File: src/rtl/memory_access_if.sv
// Data-memory request/acknowledge bus between the memory stage and the data memory.
//   memReq   : access request, held until memAck
//   memWe    : 1 = write, 0 = read (valid with memReq)
//   memAddr  : word address (bits [1:0] always 0)
//   memWData : store data
//   memAck   : memory completes the access this cycle
//   memRData : load data, valid with memAck
interface memory_access_if;
   logic        memReq;
   logic        memWe;
   logic [31:0] memAddr;
   logic [31:0] memWData;
   logic        memAck;
   logic [31:0] memRData;

   modport master (
      output memReq, memWe, memAddr, memWData,
      input  memAck, memRData
   );

   modport slave (
      input  memReq, memWe, memAddr, memWData,
      output memAck, memRData
   );
endinterface

File: src/rtl/memory_access.sv
// Memory stage plus MEM/WB pipeline register.
// Issues loads/stores from the EX/MEM bundle on the data-memory bus, stalls the
// upstream pipeline while an access is open, and registers the WriteBack bundle.
//
// Optional feature: define MEM_TIMEOUT_EN to abort accesses that are not
// acknowledged within TIMEOUT_CYCLES wait cycles (sets sticky busError).
//
// Ports:
//   clk, reset          clock (rising edge), async active-high reset
//   memControl          [0]=memRead, [1]=memWrite (both set behaves as write)
//   writeBackControlIn  [0]=memToReg, [1]=regWrite
//   resultIn            ALU result / effective address
//   storeData           store data (rt)
//   writeRegIn          destination register
//   stall               combinational hold request to the hazard unit
//   memBus              data-memory bus (master side)
//   writeBackControl, readData, result, writeReg   MEM/WB register
//   busError            sticky access-timeout flag
//
// State | meaning
// ------+----------------------------------------------------------
// IDLE  | no access open; ALU results pass through, memory ops issue
// WAIT  | memReq held, waiting for memAck (or timeout when enabled)
module memory_access #(
   parameter int          TIMEOUT_CYCLES = 64,
   parameter logic [31:0] BAD_READ_DATA  = 32'hDEADBEEF
) (
   input  logic                  clk,
   input  logic                  reset,
   input  logic [1:0]            memControl,
   input  logic [1:0]            writeBackControlIn,
   input  logic [31:0]           resultIn,
   input  logic [31:0]           storeData,
   input  logic [4:0]            writeRegIn,
   output logic                  stall,
   memory_access_if.master       memBus,
   output logic [1:0]            writeBackControl,
   output logic [31:0]           readData,
   output logic [31:0]           result,
   output logic [4:0]            writeReg,
   output logic                  busError
);

   typedef enum logic {S_IDLE = 1'b0, S_WAIT = 1'b1} state_t;

   state_t      state, stateNext;
   logic        memOp;
   logic        stallRaw;
   logic        reqQ, reqNext;
   logic        weQ, weNext;
   logic [31:0] addrQ, addrNext;
   logic [31:0] wDataQ, wDataNext;
   logic [1:0]  wbcNext;
   logic [31:0] readDataNext, resultNext;
   logic [4:0]  writeRegNext;

`ifdef MEM_TIMEOUT_EN
   localparam int TW = (TIMEOUT_CYCLES > 1) ? $clog2(TIMEOUT_CYCLES) : 1;
   logic [TW-1:0] tmr, tmrNext;
   logic          busErrQ, busErrNext;
`endif

   assign memOp = memControl[0] | memControl[1];

   // Reset must pull stall low immediately even if upstream still presents a memory op.
   assign stall = stallRaw & ~reset;

   assign memBus.memReq   = reqQ;
   assign memBus.memWe    = weQ;
   assign memBus.memAddr  = addrQ;
   assign memBus.memWData = wDataQ;

`ifdef MEM_TIMEOUT_EN
   assign busError = busErrQ;
`else
   assign busError = 1'b0;
`endif

   always_ff @(posedge clk or posedge reset) begin
      if (reset) begin
         state            <= S_IDLE;
         reqQ             <= 1'b0;
         weQ              <= 1'b0;
         addrQ            <= '0;
         wDataQ           <= '0;
         writeBackControl <= 2'b00;
         readData         <= '0;
         result           <= '0;
         writeReg         <= '0;
`ifdef MEM_TIMEOUT_EN
         tmr              <= '0;
         busErrQ          <= 1'b0;
`endif
      end else begin
         state            <= stateNext;
         reqQ             <= reqNext;
         weQ              <= weNext;
         addrQ            <= addrNext;
         wDataQ           <= wDataNext;
         writeBackControl <= wbcNext;
         readData         <= readDataNext;
         result           <= resultNext;
         writeReg         <= writeRegNext;
`ifdef MEM_TIMEOUT_EN
         tmr              <= tmrNext;
         busErrQ          <= busErrNext;
`endif
      end
   end

   always_comb begin
      stateNext    = state;
      stallRaw     = 1'b0;
      reqNext      = reqQ;
      weNext       = weQ;
      addrNext     = addrQ;
      wDataNext    = wDataQ;
      wbcNext      = 2'b00;
      readDataNext = readData;
      resultNext   = result;
      writeRegNext = writeReg;
`ifdef MEM_TIMEOUT_EN
      tmrNext      = tmr;
      busErrNext   = busErrQ;
`endif
      case (state)
         S_IDLE: begin
            if (memOp) begin
               stallRaw  = 1'b1;
               reqNext   = 1'b1;
               weNext    = memControl[1];
               addrNext  = {resultIn[31:2], 2'b00};
               wDataNext = storeData;
               stateNext = S_WAIT;
`ifdef MEM_TIMEOUT_EN
               // Down-counter: terminal count 0 marks the last allowed wait cycle.
               tmrNext   = TW'(TIMEOUT_CYCLES - 1);
`endif
            end else begin
               wbcNext      = writeBackControlIn;
               resultNext   = resultIn;
               writeRegNext = writeRegIn;
            end
         end
         S_WAIT: begin
            if (memBus.memAck) begin
               reqNext      = 1'b0;
               stateNext    = S_IDLE;
               wbcNext      = writeBackControlIn;
               resultNext   = resultIn;
               writeRegNext = writeRegIn;
               if (!weQ) readDataNext = memBus.memRData;
            end else begin
`ifdef MEM_TIMEOUT_EN
               if (tmr == '0) begin
                  // Abort: release the pipeline with the write suppressed.
                  reqNext      = 1'b0;
                  stateNext    = S_IDLE;
                  busErrNext   = 1'b1;
                  readDataNext = BAD_READ_DATA;
                  resultNext   = resultIn;
                  writeRegNext = writeRegIn;
               end else begin
                  stallRaw = 1'b1;
                  tmrNext  = tmr - 1'b1;
               end
`else
               stallRaw = 1'b1;
`endif
            end
         end
         default: stateNext = S_IDLE;
      endcase
   end

endmodule

File: src/flat_wrapper.sv
// flat-port wrapper written by rule: the top's interface ports become plain ports
module memory_access_flat 
#(
   parameter int          TIMEOUT_CYCLES = 64,
   parameter logic [31:0] BAD_READ_DATA  = 32'hDEADBEEF
)
  (clk, reset, memControl, writeBackControlIn, resultIn, storeData, writeRegIn, stall, writeBackControl, readData, result, writeReg, busError, memBus_memReq, memBus_memWe, memBus_memAddr, memBus_memWData, memBus_memAck, memBus_memRData);
  memory_access_if memBus_i ();
  input  logic clk;
  input  logic reset;
  input  logic [1:0] memControl;
  input  logic [1:0] writeBackControlIn;
  input  logic [31:0] resultIn;
  input  logic [31:0] storeData;
  input  logic [4:0] writeRegIn;
  output logic stall;
  output logic [1:0] writeBackControl;
  output logic [31:0] readData;
  output logic [31:0] result;
  output logic [4:0] writeReg;
  output logic busError;
  output wire logic [$bits(memBus_i.memReq)-1:0] memBus_memReq;
  output wire logic [$bits(memBus_i.memWe)-1:0] memBus_memWe;
  output wire logic [$bits(memBus_i.memAddr)-1:0] memBus_memAddr;
  output wire logic [$bits(memBus_i.memWData)-1:0] memBus_memWData;
  input wire logic [$bits(memBus_i.memAck)-1:0] memBus_memAck;
  input wire logic [$bits(memBus_i.memRData)-1:0] memBus_memRData;
  assign memBus_memReq = memBus_i.memReq;
  assign memBus_memWe = memBus_i.memWe;
  assign memBus_memAddr = memBus_i.memAddr;
  assign memBus_memWData = memBus_i.memWData;
  assign memBus_i.memAck = memBus_memAck;
  assign memBus_i.memRData = memBus_memRData;
  memory_access #(.TIMEOUT_CYCLES(TIMEOUT_CYCLES), .BAD_READ_DATA(BAD_READ_DATA)) u_core (.clk(clk), .reset(reset), .memControl(memControl), .writeBackControlIn(writeBackControlIn), .resultIn(resultIn), .storeData(storeData), .writeRegIn(writeRegIn), .stall(stall), .memBus(memBus_i), .writeBackControl(writeBackControl), .readData(readData), .result(result), .writeReg(writeReg), .busError(busError));
endmodule
File: config.mk
export PLATFORM = asap7
export DESIGN_NAME = memory_access_flat
export DESIGN_NICKNAME = d
export VERILOG_FILES = /design/src/rtl/memory_access_if.sv /design/src/rtl/memory_access.sv /design/src/flat_wrapper.sv
export SDC_FILE = /design/constraint.sdc
export NUM_CORES = 1
export LEC_CHECK = 0
export BUFFER_PORTS_ARGS = -buffer_cell BUFx2_ASAP7_75t_R
export CAP_MARGIN = 10
export CORE_MARGIN = 1
export CORE_UTILIZATION = 40
export CORNER = TC
export DETAILED_ROUTE_END_ITERATION = 8
export MAX_ROUTING_LAYER = M5
export PLACE_DENSITY = 0.71
export SYNTH_ARGS = -nofsm -noshare
export SYNTH_HDL_FRONTEND = slang
export SYNTH_SLANG_ARGS = --single-unit
File: constraint.sdc
# times in ps, capacitances in fF
create_clock -name clk -period 1161 [get_ports clk]
set_clock_uncertainty 15 [all_clocks]
set_input_delay 174.15 -clock clk [delete_from_list [all_inputs] [get_ports clk]]
set_output_delay 174.15 -clock clk [all_outputs]
set_load 1 [all_outputs]
After elaboration in Yosys (flattened, before gate mapping)
Cells that the tools add are included.
{"block": "totals", "elab_cells": 36, "register_bits": 136, "output_inout_bits": 139}
{"block": "op_classes", "n_reduce_logical": 4, "n_eq_ne": 3, "mux": 15, "bitwise": 5}
{"operator": "32-bit two-way mux", "count": 2}
{"operator": "32-bit case mux with 2 select lines", "count": 1}
{"operator": "5-bit two-way mux", "count": 2}
{"operator": "5-bit case mux with 2 select lines", "count": 1}
{"operator": "2-bit AND reduction", "count": 3}
{"operator": "1-bit two-way mux", "count": 4}
{"operator": "2-bit two-way mux", "count": 2}
{"operator": "2-bit inequality test, second input constant", "count": 2}
{"operator": "1-bit case mux with 2 select lines", "count": 2}
{"operator": "2-bit case mux with 2 select lines", "count": 1}
{"operator": "1-bit inverter", "count": 3}
{"operator": "3-bit AND reduction", "count": 1}
{"operator": "2-bit by 1-bit inequality test with 1-bit output, second input constant", "count": 1}
{"operator": "1-bit bitwise AND", "count": 1}
{"operator": "1-bit OR", "count": 1}

Depth between registers and ports, before layout
Gate-level depths: netlist (run 1).
{"block": "logic_depth", "depth_word": 4, "ltp_mapped": 6, "mapped_depth_nobuf": 4}

Least setup slack after synthesis (run 1)
OpenSTA, ideal clock, no wires.
{"block": "synth_timing", "path_kind": "input -> output", "startpoint": "input reset", "endpoint": "output stall", "stages": 2, "required_time_ps": 971.8, "arrival_time_ps": 681.9, "path_slack_ps": 289.9, "path_cell_list": "INVx1 > AND3x1"}
{"block": "synth_via", "elab_chain_cells": 2}
{"element": "start, declared", "line": "flat_wrapper.sv:10", "source": "input logic reset;"}
{"element": "1-bit inverter", "line": "memory_access.sv:66", "source": "assign stall = stallRaw & ~reset;"}
{"element": "1-bit bitwise AND", "line": "memory_access.sv:66"}
{"element": "end, declared", "line": "flat_wrapper.sv:16", "source": "output logic stall;"}
No other way between the ends.

Worst setup path after layout (run 1)
{"block": "layout_timing", "startpoint": "input memControl[0]", "endpoint": "output stall"}
{"block": "layout_via", "elab_chain_cells": 4}
{"element": "start, declared", "line": "flat_wrapper.sv:11", "source": "input logic [1:0] memControl;"}
{"element": "1-bit OR", "line": "memory_access.sv:63", "source": "assign memOp = memControl[0] | memControl[1];"}
{"element": "1-bit two-way mux", "line": "memory_access.sv:128", "source": "if (memOp) begin"}
{"element": "1-bit case mux with 2 select lines", "line": "memory_access.sv:126", "source": "case (state)"}
{"element": "1-bit bitwise AND", "line": "memory_access.sv:66"}
No other way between the ends.

==> results.yml, run 1 <==
clock_network:
  clock_path_buffers: 2
  postCtsResizedCells: 0
  cts_setup_buffers: 0
  cts_tree: "built"
  cts.htree.levels: 4
  numCtsBuffers: 17
  clock_latency_ps: 84
  clock_sinks: 136
  clk_pin_slew_ps: 14
  holdBufCountCts: 0
  cts_root_buf: "BUFx4"
critical_path:
  cp_max_fo: 39
  worst_setup_path_start_kind: "primary input"
  ff2ff_path_depth: 5
  critPathKind: "primary input to primary output"
  r2r_setup_slack_ps: 765
  r2r-end: "u_core.result[4]$_DFFE_PP0P_"
  required_ps: 972
  r2r_start: "u_core.state$_DFF_PP0_"
  end_kind: "primary output"
  arrival_ps: 341
hold_path:
  min_to: "u_core.readData[13]$_DFFE_PP0P_"
  hold_start: "u_core.readData[13]$_DFFE_PP0P_"
  holdPathStages: 2
  hold_class: "register to register"
yosys:
  seq_area_frac_synth: 0.582
  synth-seq-cells: 136
  syn_area_um2: 88.6
  synth_flop_cell: "DFFASRHQNx1"
  synth.area.top_cells: "DFFASRHQNx1 (58%), OA21x2 (11%), NAND2x1 (9.5%)"
  ys_warn_count: 1
  syn_inst: 588
  avgSynthCellArea_um2: 0.151
  yosysTopAreaCell: "DFFASRHQNx1"
  yosysTopAreaCellShare: 0.582
  synthTopCellsByCount: "INVx1 (137), DFFASRHQNx1 (136), NAND2x1 (96)"
  ys_types: 22
  yosysMostFrequentCell: "INVx1"
  async_reset_ff_frac: 1.00
floorplan:
  rows: 54
  chipHeight_um: 16.9
  chipWidth_um: 16.9
  dieArea_um2: 285
  io_pins: 247
  initial_core_util: 0.409
  core_um2: 217
placement:
  dp_hpwl_um: 1400
  place.gp.congestion: 0.581
  io_buffers: 243
run:
  drv_cap: 0
power_and_ir_drop:
  p_int_uw: 320
  clkPwrFrac: 0.273
  switching_power_uw: 142
  swShare: 0.308
  combPwrFrac: 0.311
  power_frac_seq: 0.416
  peakVddDrop_uv: 1210
  p_leak_uw: 0.0751
  cellPowerDensity_mw_per_mm2: 4000
global_routing:
  grt_util_all_layers: 0.107
  grt_pass1_vias: 5843
  gr-total-overflow: 0
  grt_pass1_wl_um: 2980
  grt_max_degree: 125
timing:
  fmax_mhz: 1890
  finalCritPeriodShare: 0.456
  whs_ps: 55.0
  drv_slew: 0
  rsz0062_at_grt: "no"
  period_needed_ps: 530
  finalSetupTns_ps: 0
  relSlewSlack: 0.185
  finalSetupViolations: 0
  hold_viol: 0
  worst_pin_slew_ps: 261
routing:
  viasPerCell: 5.81
  wl_m4_um: 269
  vias: 6236
  wl_per_cell_um: 1.79
  dr_wl_m3_um: 783
  drt-initial-drc-count: 106
  ant_nets: 0
  drc: 0
  wl_m2_um: 751
  dr.pass1.iters: 4
  routed_wl_um: 1930
layout:
  area_delta_synth_final_pct: 30.4
  utilization: 0.534
  drive_above_1_share: 0.412
  n_antenna_cell: 0
  layout.nets: 1063
status:
  status: "finished clean"
[layout by cell type (no fill, tap or decap), types with 2 or more instances in the layout]
cell	instances
INVx3	6
OA21x2	94
BUFx10	17
INVx1	136
AND3x1	38
INVx4	4
AOI21x1	2
TIEHIx1	136
NAND2x1	96
BUFx3	3
DFFASRHQNx1	136
AO21x2	19
BUFx2	244
INVx5	3
AO21x1	20
TIELOx1	3
AND2x2	2
[stage by stage]
stage | area, um2 | power (uW) | instances | worst slack, ps
after floorplan | 94.6 | 293 | 725 | 290
after global placement | 111 | 338 | 1044 | 635
after detailed placement | 111 | 340 | 1044 | 632
after CTS | 116 | 466 | 1074 | 632
after global routing | 116 | 479 | 1074 | 624
final | 116 | 462 | 1074 | 631
[cell families after synthesis]
group,after synthesis,share of synthesized area
AOI/OAI and AO/OA,135,0.152
DFF,136,0.582
and+or+nand+nor,140,0.140
other,2,0.000987
buffers and inverters,175,0.124
[registers in the layout (all words and copies together), names as in the netlist]
name                     flops
u_core.memBus.memReq         1
u_core.readData             32
u_core.writeBackControl      2
u_core.memBus.memAddr       30
u_core.memBus.memWe          1
u_core.state                 1
u_core.memBus.memWData      32
u_core.writeReg              5
u_core.result               32
[worst max-delay path by stage]
stage / start / endpoint / slack (ps) / cells after the start
2_1_floorplan: reset / stall / 290 / 2
3_3_place_gp: memControl[0] / stall / 635 / 6
3_5_place_dp: memControl[0] / stall / 632 / 6
4_1_cts: memControl[0] / stall / 632 / 6
5_1_grt: memControl[0] / stall / 624 / 6
6_report: memControl[0] / stall / 631 / 6
[critical path: stages]
cell     delay, ps
BUFx2           19
NOR2x2          15
NAND2x1         12
BUFx3           58
AND3x1          35
BUFx2           21
[power groups by stage]
| stage | logic [uW] | clock network [uW] | registers [uW] |
|---|---|---|---|
| 2_1_floorplan | 99.9 | 0 | 194 |
| 3_5_place_dp | 145 | 0 | 195 |
| 4_1_cts | 145 | 128 | 192 |
| 5_1_grt | 153 | 132 | 194 |
| 6_report | 144 | 126 | 192 |
| 3_3_place_gp | 144 | 0 | 195 |
[layer usage]
| metal | track usage | part of all wire | up-vias |
|---|---|---|---|
| M3 | 0.135 | 0.41 | 478 |
| M2 | 0.199 | 0.39 | 3259 |
| M6 | - | 0 | 0 |
| M4 | 0.0410 | 0.14 | 134 |
| M1 | - | - | 2365 |
| M7 | - | 0 | - |
| M5 | 0.0350 | 0.063 | 0 |
[cell type report]
| type | count | area [um2] |
|---|---|---|
| clock buffers | 19 | 3.65 |
| clock inverters | 11 | 0.919 |
| fillers | 1201 | 101 |
| inverters | 139 | 6.18 |
| multi-input cells | 275 | 26.0 |
| flip-flops and latches | 136 | 51.6 |
| well taps | 108 | 3.15 |
| tie cells | 139 | 6.08 |
| repair buffers | 247 | 18.1 |
Power figures use the tool's default switching activity.
==> inputs of run 2 (changes only) <==
==> constraint.sdc (replaced) <==
# times in ps, capacitances in fF
create_clock -name clk -period 500 [get_ports clk]
set_clock_uncertainty 15 [all_clocks]
set_input_delay 75 -clock clk [delete_from_list [all_inputs] [get_ports clk]]
set_output_delay 75 -clock clk [all_outputs]
set_load 1 [all_outputs]
==> run 2 against run 1 <==
Compared with the run above: sequential share of layout area is 3.0 points lower; first-iteration DRC count is 46% higher; power is 140% higher; non-clock buffer count is 105 higher; combinational power is 140% higher; routed wire length is 5.5% higher; critical path depth is 2 lower; core utilization is 3.8 points higher; cell count is 9.9% higher; highest routed layer unchanged.
==> results.yml, run 2 (synthesis gave the netlist of run 1 again) <==
clock_network:
  cts_root_buf: "BUFx4"
  clock_sinks: 136
  cts_setup_buffers: 0
  clock_path_buffers: 2
  numCtsBuffers: 17
  clk_pin_slew_ps: 16
  cts.htree.levels: 4
  clock_latency_ps: 82
  cts_tree: "built"
critical_path:
  arrival_ps: 324
  path_cells: "INVx4 -> NAND2x2 -> AND3x1 -> BUFx2"
  cpMaxStageDelayCell: "DFFASRHQNx1"
  end_kind: "primary output"
  cpPeakStageDelay_ps: 84
  worst_setup_path_start_kind: "register"
  required_ps: 410
  critPathKind: "register to primary output"
  cp_max_fo: 39
  path_buf_inv: 2
  cpLargestDelayFamily: "simple AND/OR/NAND/NOR gates"
routing:
  routed_wl_um: 2030
  wl_m2_um: 768
  wl_per_cell_um: 1.72
  dr.pass1.iters: 3
  viasPerCell: 5.75
  drc: 0
  vias: 6788
  drt-initial-drc-count: 155
  wl_m4_um: 262
  dr_wl_m3_um: 888
  ant_nets: 0
timing:
  rsz0062_at_grt: "no"
  worst_pin_slew_ps: 255
  finalSetupViolations: 0
  period_needed_ps: 414
  finalCritPeriodShare: 0.828
  finalSetupTns_ps: 0
  drv_slew: 0
  fmax_mhz: 2420
  hold_viol: 0
  finalWorstSetupSlack_ps: 86.0
  relSlewSlack: 0.202
power_and_ir_drop:
  p_int_uw: 784
  power_frac_seq: 0.399
  peakVddDrop_uv: 2530
  combPwrFrac: 0.312
  clkPwrFrac: 0.288
  swShare: 0.300
  p_leak_uw: 0.0834
  cellPowerDensity_mw_per_mm2: 9040
  switching_power_uw: 336
floorplan:
  initial_core_util: 0.409
  chipHeight_um: 16.9
  chipWidth_um: 16.9
  rows: 54
  dieArea_um2: 285
  io_pins: 247
  core_um2: 217
global_routing:
  grt_pass1_vias: 6353
  gr-total-overflow: 0
  grt_pass1_wl_um: 3150
  grt_util_all_layers: 0.112
  grt_max_degree: 125
layout:
  layout.nets: 1168
  n_antenna_cell: 0
  n_fill_cell: 1152
  area_delta_synth_final_pct: 39.8
  utilization: 0.572
  seq_area_um2: 51.6
  final_cell_mix: "BUFx2 (346), INVx1 (136), DFFASRHQNx1 (136), TIEHIx1 (136), NAND2x1 (96)"
  drive_above_1_share: 0.470
  mostFrequentLayoutCell: "BUFx2"
  final_area_um2: 124
  multi_input_area_um2: 26.0
placement:
  io_buffers: 243
  place.gp.congestion: 0.592
  dp_hpwl_um: 1420
  dp_slack_ps: 167
  placed_area_um2: 111
status:
  status: "finished clean"
run:
  drv_cap: 0
hold_path:
  hold_class: "primary input to register"
[run 2: path summary, 6_finish.rpt]
| kind | start | to | slack, ps | depth (start not counted) |
|---|---|---|---|---|
| setup / recovery | u_core.state$_DFF_PP0_ | stall | 86 | 4 |
| hold / removal | memControl[1] | u_core.memBus.memWe$_DFFE_PP0P_ | 4 | 2 |
| setup reg to reg | u_core.state$_DFF_PP0_ | u_core.memBus.memAddr[7]$_DFFE_PP0P_ | 172 | 4 |
| hold reg to reg | u_core.readData[2]$_DFFE_PP0P_ | u_core.readData[2]$_DFFE_PP0P_ | 55 | 2 |
| max in group asynchronous | reset | u_core.memBus.memReq$_DFFE_PP0P_ | 357 | 3 |
| min in group asynchronous | reset | u_core.memBus.memWData[16]$_DFFE_PP0P_ | 27 | 3 |
[run 2: per-layer routing]
layer	vias to the layer above	track usage	share of wire
M7	-	-	0
M6	0	-	0
M5	0	0.0352	0.055
M4	126	0.0377	0.13
M3	501	0.154	0.44
M2	3585	0.202	0.38
M1	2576	-	-
[run 2: what timing repair did]
action	CTS	global route
hold buffers	89	14
resized for setup	0	0
endpoints found under the hold margin	99	25
[run 2: metrics by stage]
step / total power [uW] / hold WS [ps] / cells
after global placement: 786 / 54.8 / 1046
after floorplan: 680 / 53.7 / 725
after CTS: 1120 / 0.0507 / 1166
final: 1120 / 4.46 / 1180
after global routing: 1160 / 0.221 / 1180
after detailed placement: 790 / 55.2 / 1046
[run 2: final cells by class]
| cell class | count | share of cell area |
|---|---|---|
| repair buffers | 352 | 0.208 |
| tie cells | 139 | 0.0491 |
| well taps | 108 | 0.0254 |
| inverters | 139 | 0.0499 |
| clock buffers | 23 | 0.0361 |
| clock inverters | 8 | 0.00588 |
| multi-input cells | 275 | 0.210 |
| flip-flops and latches | 136 | 0.416 |
[run 2: worst register-to-register path, stage delays in order, from the launching register on]
cell,delay (ps)
DFFASRHQNx1,84
INVx4,18
OR2x6,70
NAND2x1,91
OA21x2,28
[run 2: power groups by stage]
stage                     Clock (uW)  Combinational (uW)  Sequential, uW
after floorplan                    0                 232             448
after global placement             0                 335             452
after detailed placement           0                 337             452
after CTS                        327                 350             447
after global routing             337                 371             451
final                            323                 350             447
==> inputs of run 3 (changes only) <==
--- a/config.mk
+++ b/config.mk
@@ -12,7 +12,7 @@
 export CORNER = TC
 export DETAILED_ROUTE_END_ITERATION = 8
 export MAX_ROUTING_LAYER = M5
-export PLACE_DENSITY = 0.71
+export PLACE_DENSITY = 0.73
 export SYNTH_ARGS = -nofsm -noshare
 export SYNTH_HDL_FRONTEND = slang
 export SYNTH_SLANG_ARGS = --single-unit
==> constraint.sdc (replaced) <==
# times in ps, capacitances in fF
create_clock -name clk -period 380 [get_ports clk]
set_clock_uncertainty 15 [all_clocks]
set_input_delay 57 -clock clk [delete_from_list [all_inputs] [get_ports clk]]
set_output_delay 57 -clock clk [all_outputs]
set_load 1 [all_outputs]
==> run 3 against run 2 <==
Compared with the run above: sequential power up 32%; critical endpoint unchanged; hold slack better by 0.45 ps; cell area up 7.0%; sequential cell count unchanged; global-route usage grew 1.1 points; core utilization rose by 4.0 points; highest routed layer unchanged; first-iteration DRC count shrank 29%; clock power up 27%.
==> results.yml, run 3 (synthesis gave the netlist of run 1 again) <==
power_and_ir_drop:
  p_leak_uw: 0.0920
  peakVddDrop_uv: 3290
  cellPowerDensity_mw_per_mm2: 11200
timing:
  fmax_mhz: 2730
  drv_slew: 0
  finalCritPeriodShare: 0.964
  rsz0062_at_grt: "no"
  worst_pin_slew_ps: 219
  finalSetupTns_ps: 0
  relSlewSlack: 0.316
  finalSetupViolations: 0
  hold_viol: 0
  period_needed_ps: 366
floorplan:
  io_pins: 247
  initial_core_util: 0.409
  chipHeight_um: 16.9
  core_um2: 217
  rows: 54
  chipWidth_um: 16.9
  dieArea_um2: 285
critical_path:
  cp_max_fo: 38
  required_ps: 308
  arrival_ps: 294
  worst_setup_path_start_kind: "register"
  critPathKind: "register to primary output"
  end_kind: "primary output"
  r2r_setup_slack_ps: 78
layout:
  final_cell_mix: "BUFx2 (459), INVx1 (136), DFFASRHQNx1 (136), TIEHIx1 (136), NAND2x1 (96)"
  layout.nets: 1285
  drive_above_1_share: 0.523
  utilization: 0.613
  seq_area_um2: 51.6
  n_antenna_cell: 0
  area_delta_synth_final_pct: 49.7
  n_fill_cell: 1093
  mostFrequentLayoutCell: "BUFx2"
  multi_input_area_um2: 26.0
global_routing:
  grt_pass1_wl_um: 3450
  grt_max_degree: 121
  grt_pass1_vias: 7131
  grt_util_all_layers: 0.123
  gr-total-overflow: 0
routing:
  dr.pass1.iters: 3
  wl_per_cell_um: 1.71
  ant_nets: 0
  routed_wl_um: 2220
  vias: 7372
  drt-initial-drc-count: 110
  viasPerCell: 5.68
  drc: 0
clock_network:
  clk_pin_slew_ps: 15
  cts_root_buf: "BUFx4"
  cts.htree.levels: 4
  clock_path_buffers: 2
  cts_tree: "built"
  numCtsBuffers: 17
  clock_sinks: 136
  clock_latency_ps: 82
placement:
  place.gp.congestion: 0.591
  dp_hpwl_um: 1420
  io_buffers: 243
run:
  drv_cap: 0
status:
  status: "finished clean"
hold_path:
  hold_class: "primary input to register"
run 3: changes by cell type in the layout (fill, tap and decap cells not counted), moves of 2 or more:
cell / before / now
BUFx2: 346 / 459
BUFx6f: 1 / 6
BUFx8: 4 / 0
BUFx3: 5 / 3
INVx3: 2 / 4
INVx6: 2 / 4
run 3: worst max-delay path, cell delays in order, from the launching register on:
cell and delay (ps):
DFFASRHQNx1 75, INVx4 16, NAND2x2 17, BUFx4f 46, AND3x1 35, BUFx2 20
run 3: report_power, final:
group	switching [uW]	total (uW)	leakage [uW]	internal, uW
sequential	66.3	589	0.0250	523
combinational	211	487	0.0599	276
clock	185	410	0.00707	225
total	462	1490	0.0920	1020
run 3: what timing repair did:
item	4_1_cts	5_1_grt
cloned	0	0
gates resized for setup	2	3
setup buffers	1	0
hold buffers	212	3
endpoints found under the hold margin	151	4
setup endpoints to repair	1	1
pin swaps	0	0
run 3: worst paths after layout:
| path | from | end | depth (start not counted) |
|---|---|---|---|
| worst min-delay path | memControl[0] | u_core.memBus.memReq$_DFFE_PP0P_ | 4 |
| worst max-delay path | u_core.state$_DFF_PP0_ | stall | 5 |
| worst min register to register | u_core.memBus.memAddr[2]$_DFFE_PP0P_ | u_core.memBus.memAddr[2]$_DFFE_PP0P_ | 2 |
| worst max register to register | u_core.state$_DFF_PP0_ | u_core.readData[18]$_DFFE_PP0P_ | 5 |
| min in group asynchronous | reset | u_core.readData[25]$_DFFE_PP0P_ | 5 |
| max in group asynchronous | reset | u_core.result[25]$_DFFE_PP0P_ | 5 |
run 3: through the flow:
stage                     hold slack, ps  instances  instance area (um2)  power [uW]  setup WS [ps]
after global routing                1.58       1298                  133        1530           1.70
after detailed placement            54.0       1050                  112        1040           77.3
after CTS                         0.0394       1295                  132        1490           1.85
final                               4.91       1298                  133        1490           13.6
after global placement              53.4       1050                  112        1040           80.5
after floorplan                     48.8        725                 94.7         894           55.7
run 3: metal layers:
metal	wire, um	track usage	up-vias
M1	-	-	2811
M7	0	-	-
M4	294	0.0415	123
M2	766	0.202	3886
M3	1050	0.187	552
M6	0	-	0
M5	113	0.0349	0
run 3: final cells by class:
| type | instances | share of cell area |
|---|---|---|
| clock inverters | 12 | 0.00846 |
| clock buffers | 20 | 0.0290 |
| flip-flops and latches | 136 | 0.389 |
| multi-input cells | 275 | 0.196 |
| repair buffers | 469 | 0.262 |
| inverters | 139 | 0.0466 |
| tie cells | 139 | 0.0458 |
| well taps | 108 | 0.0237 |
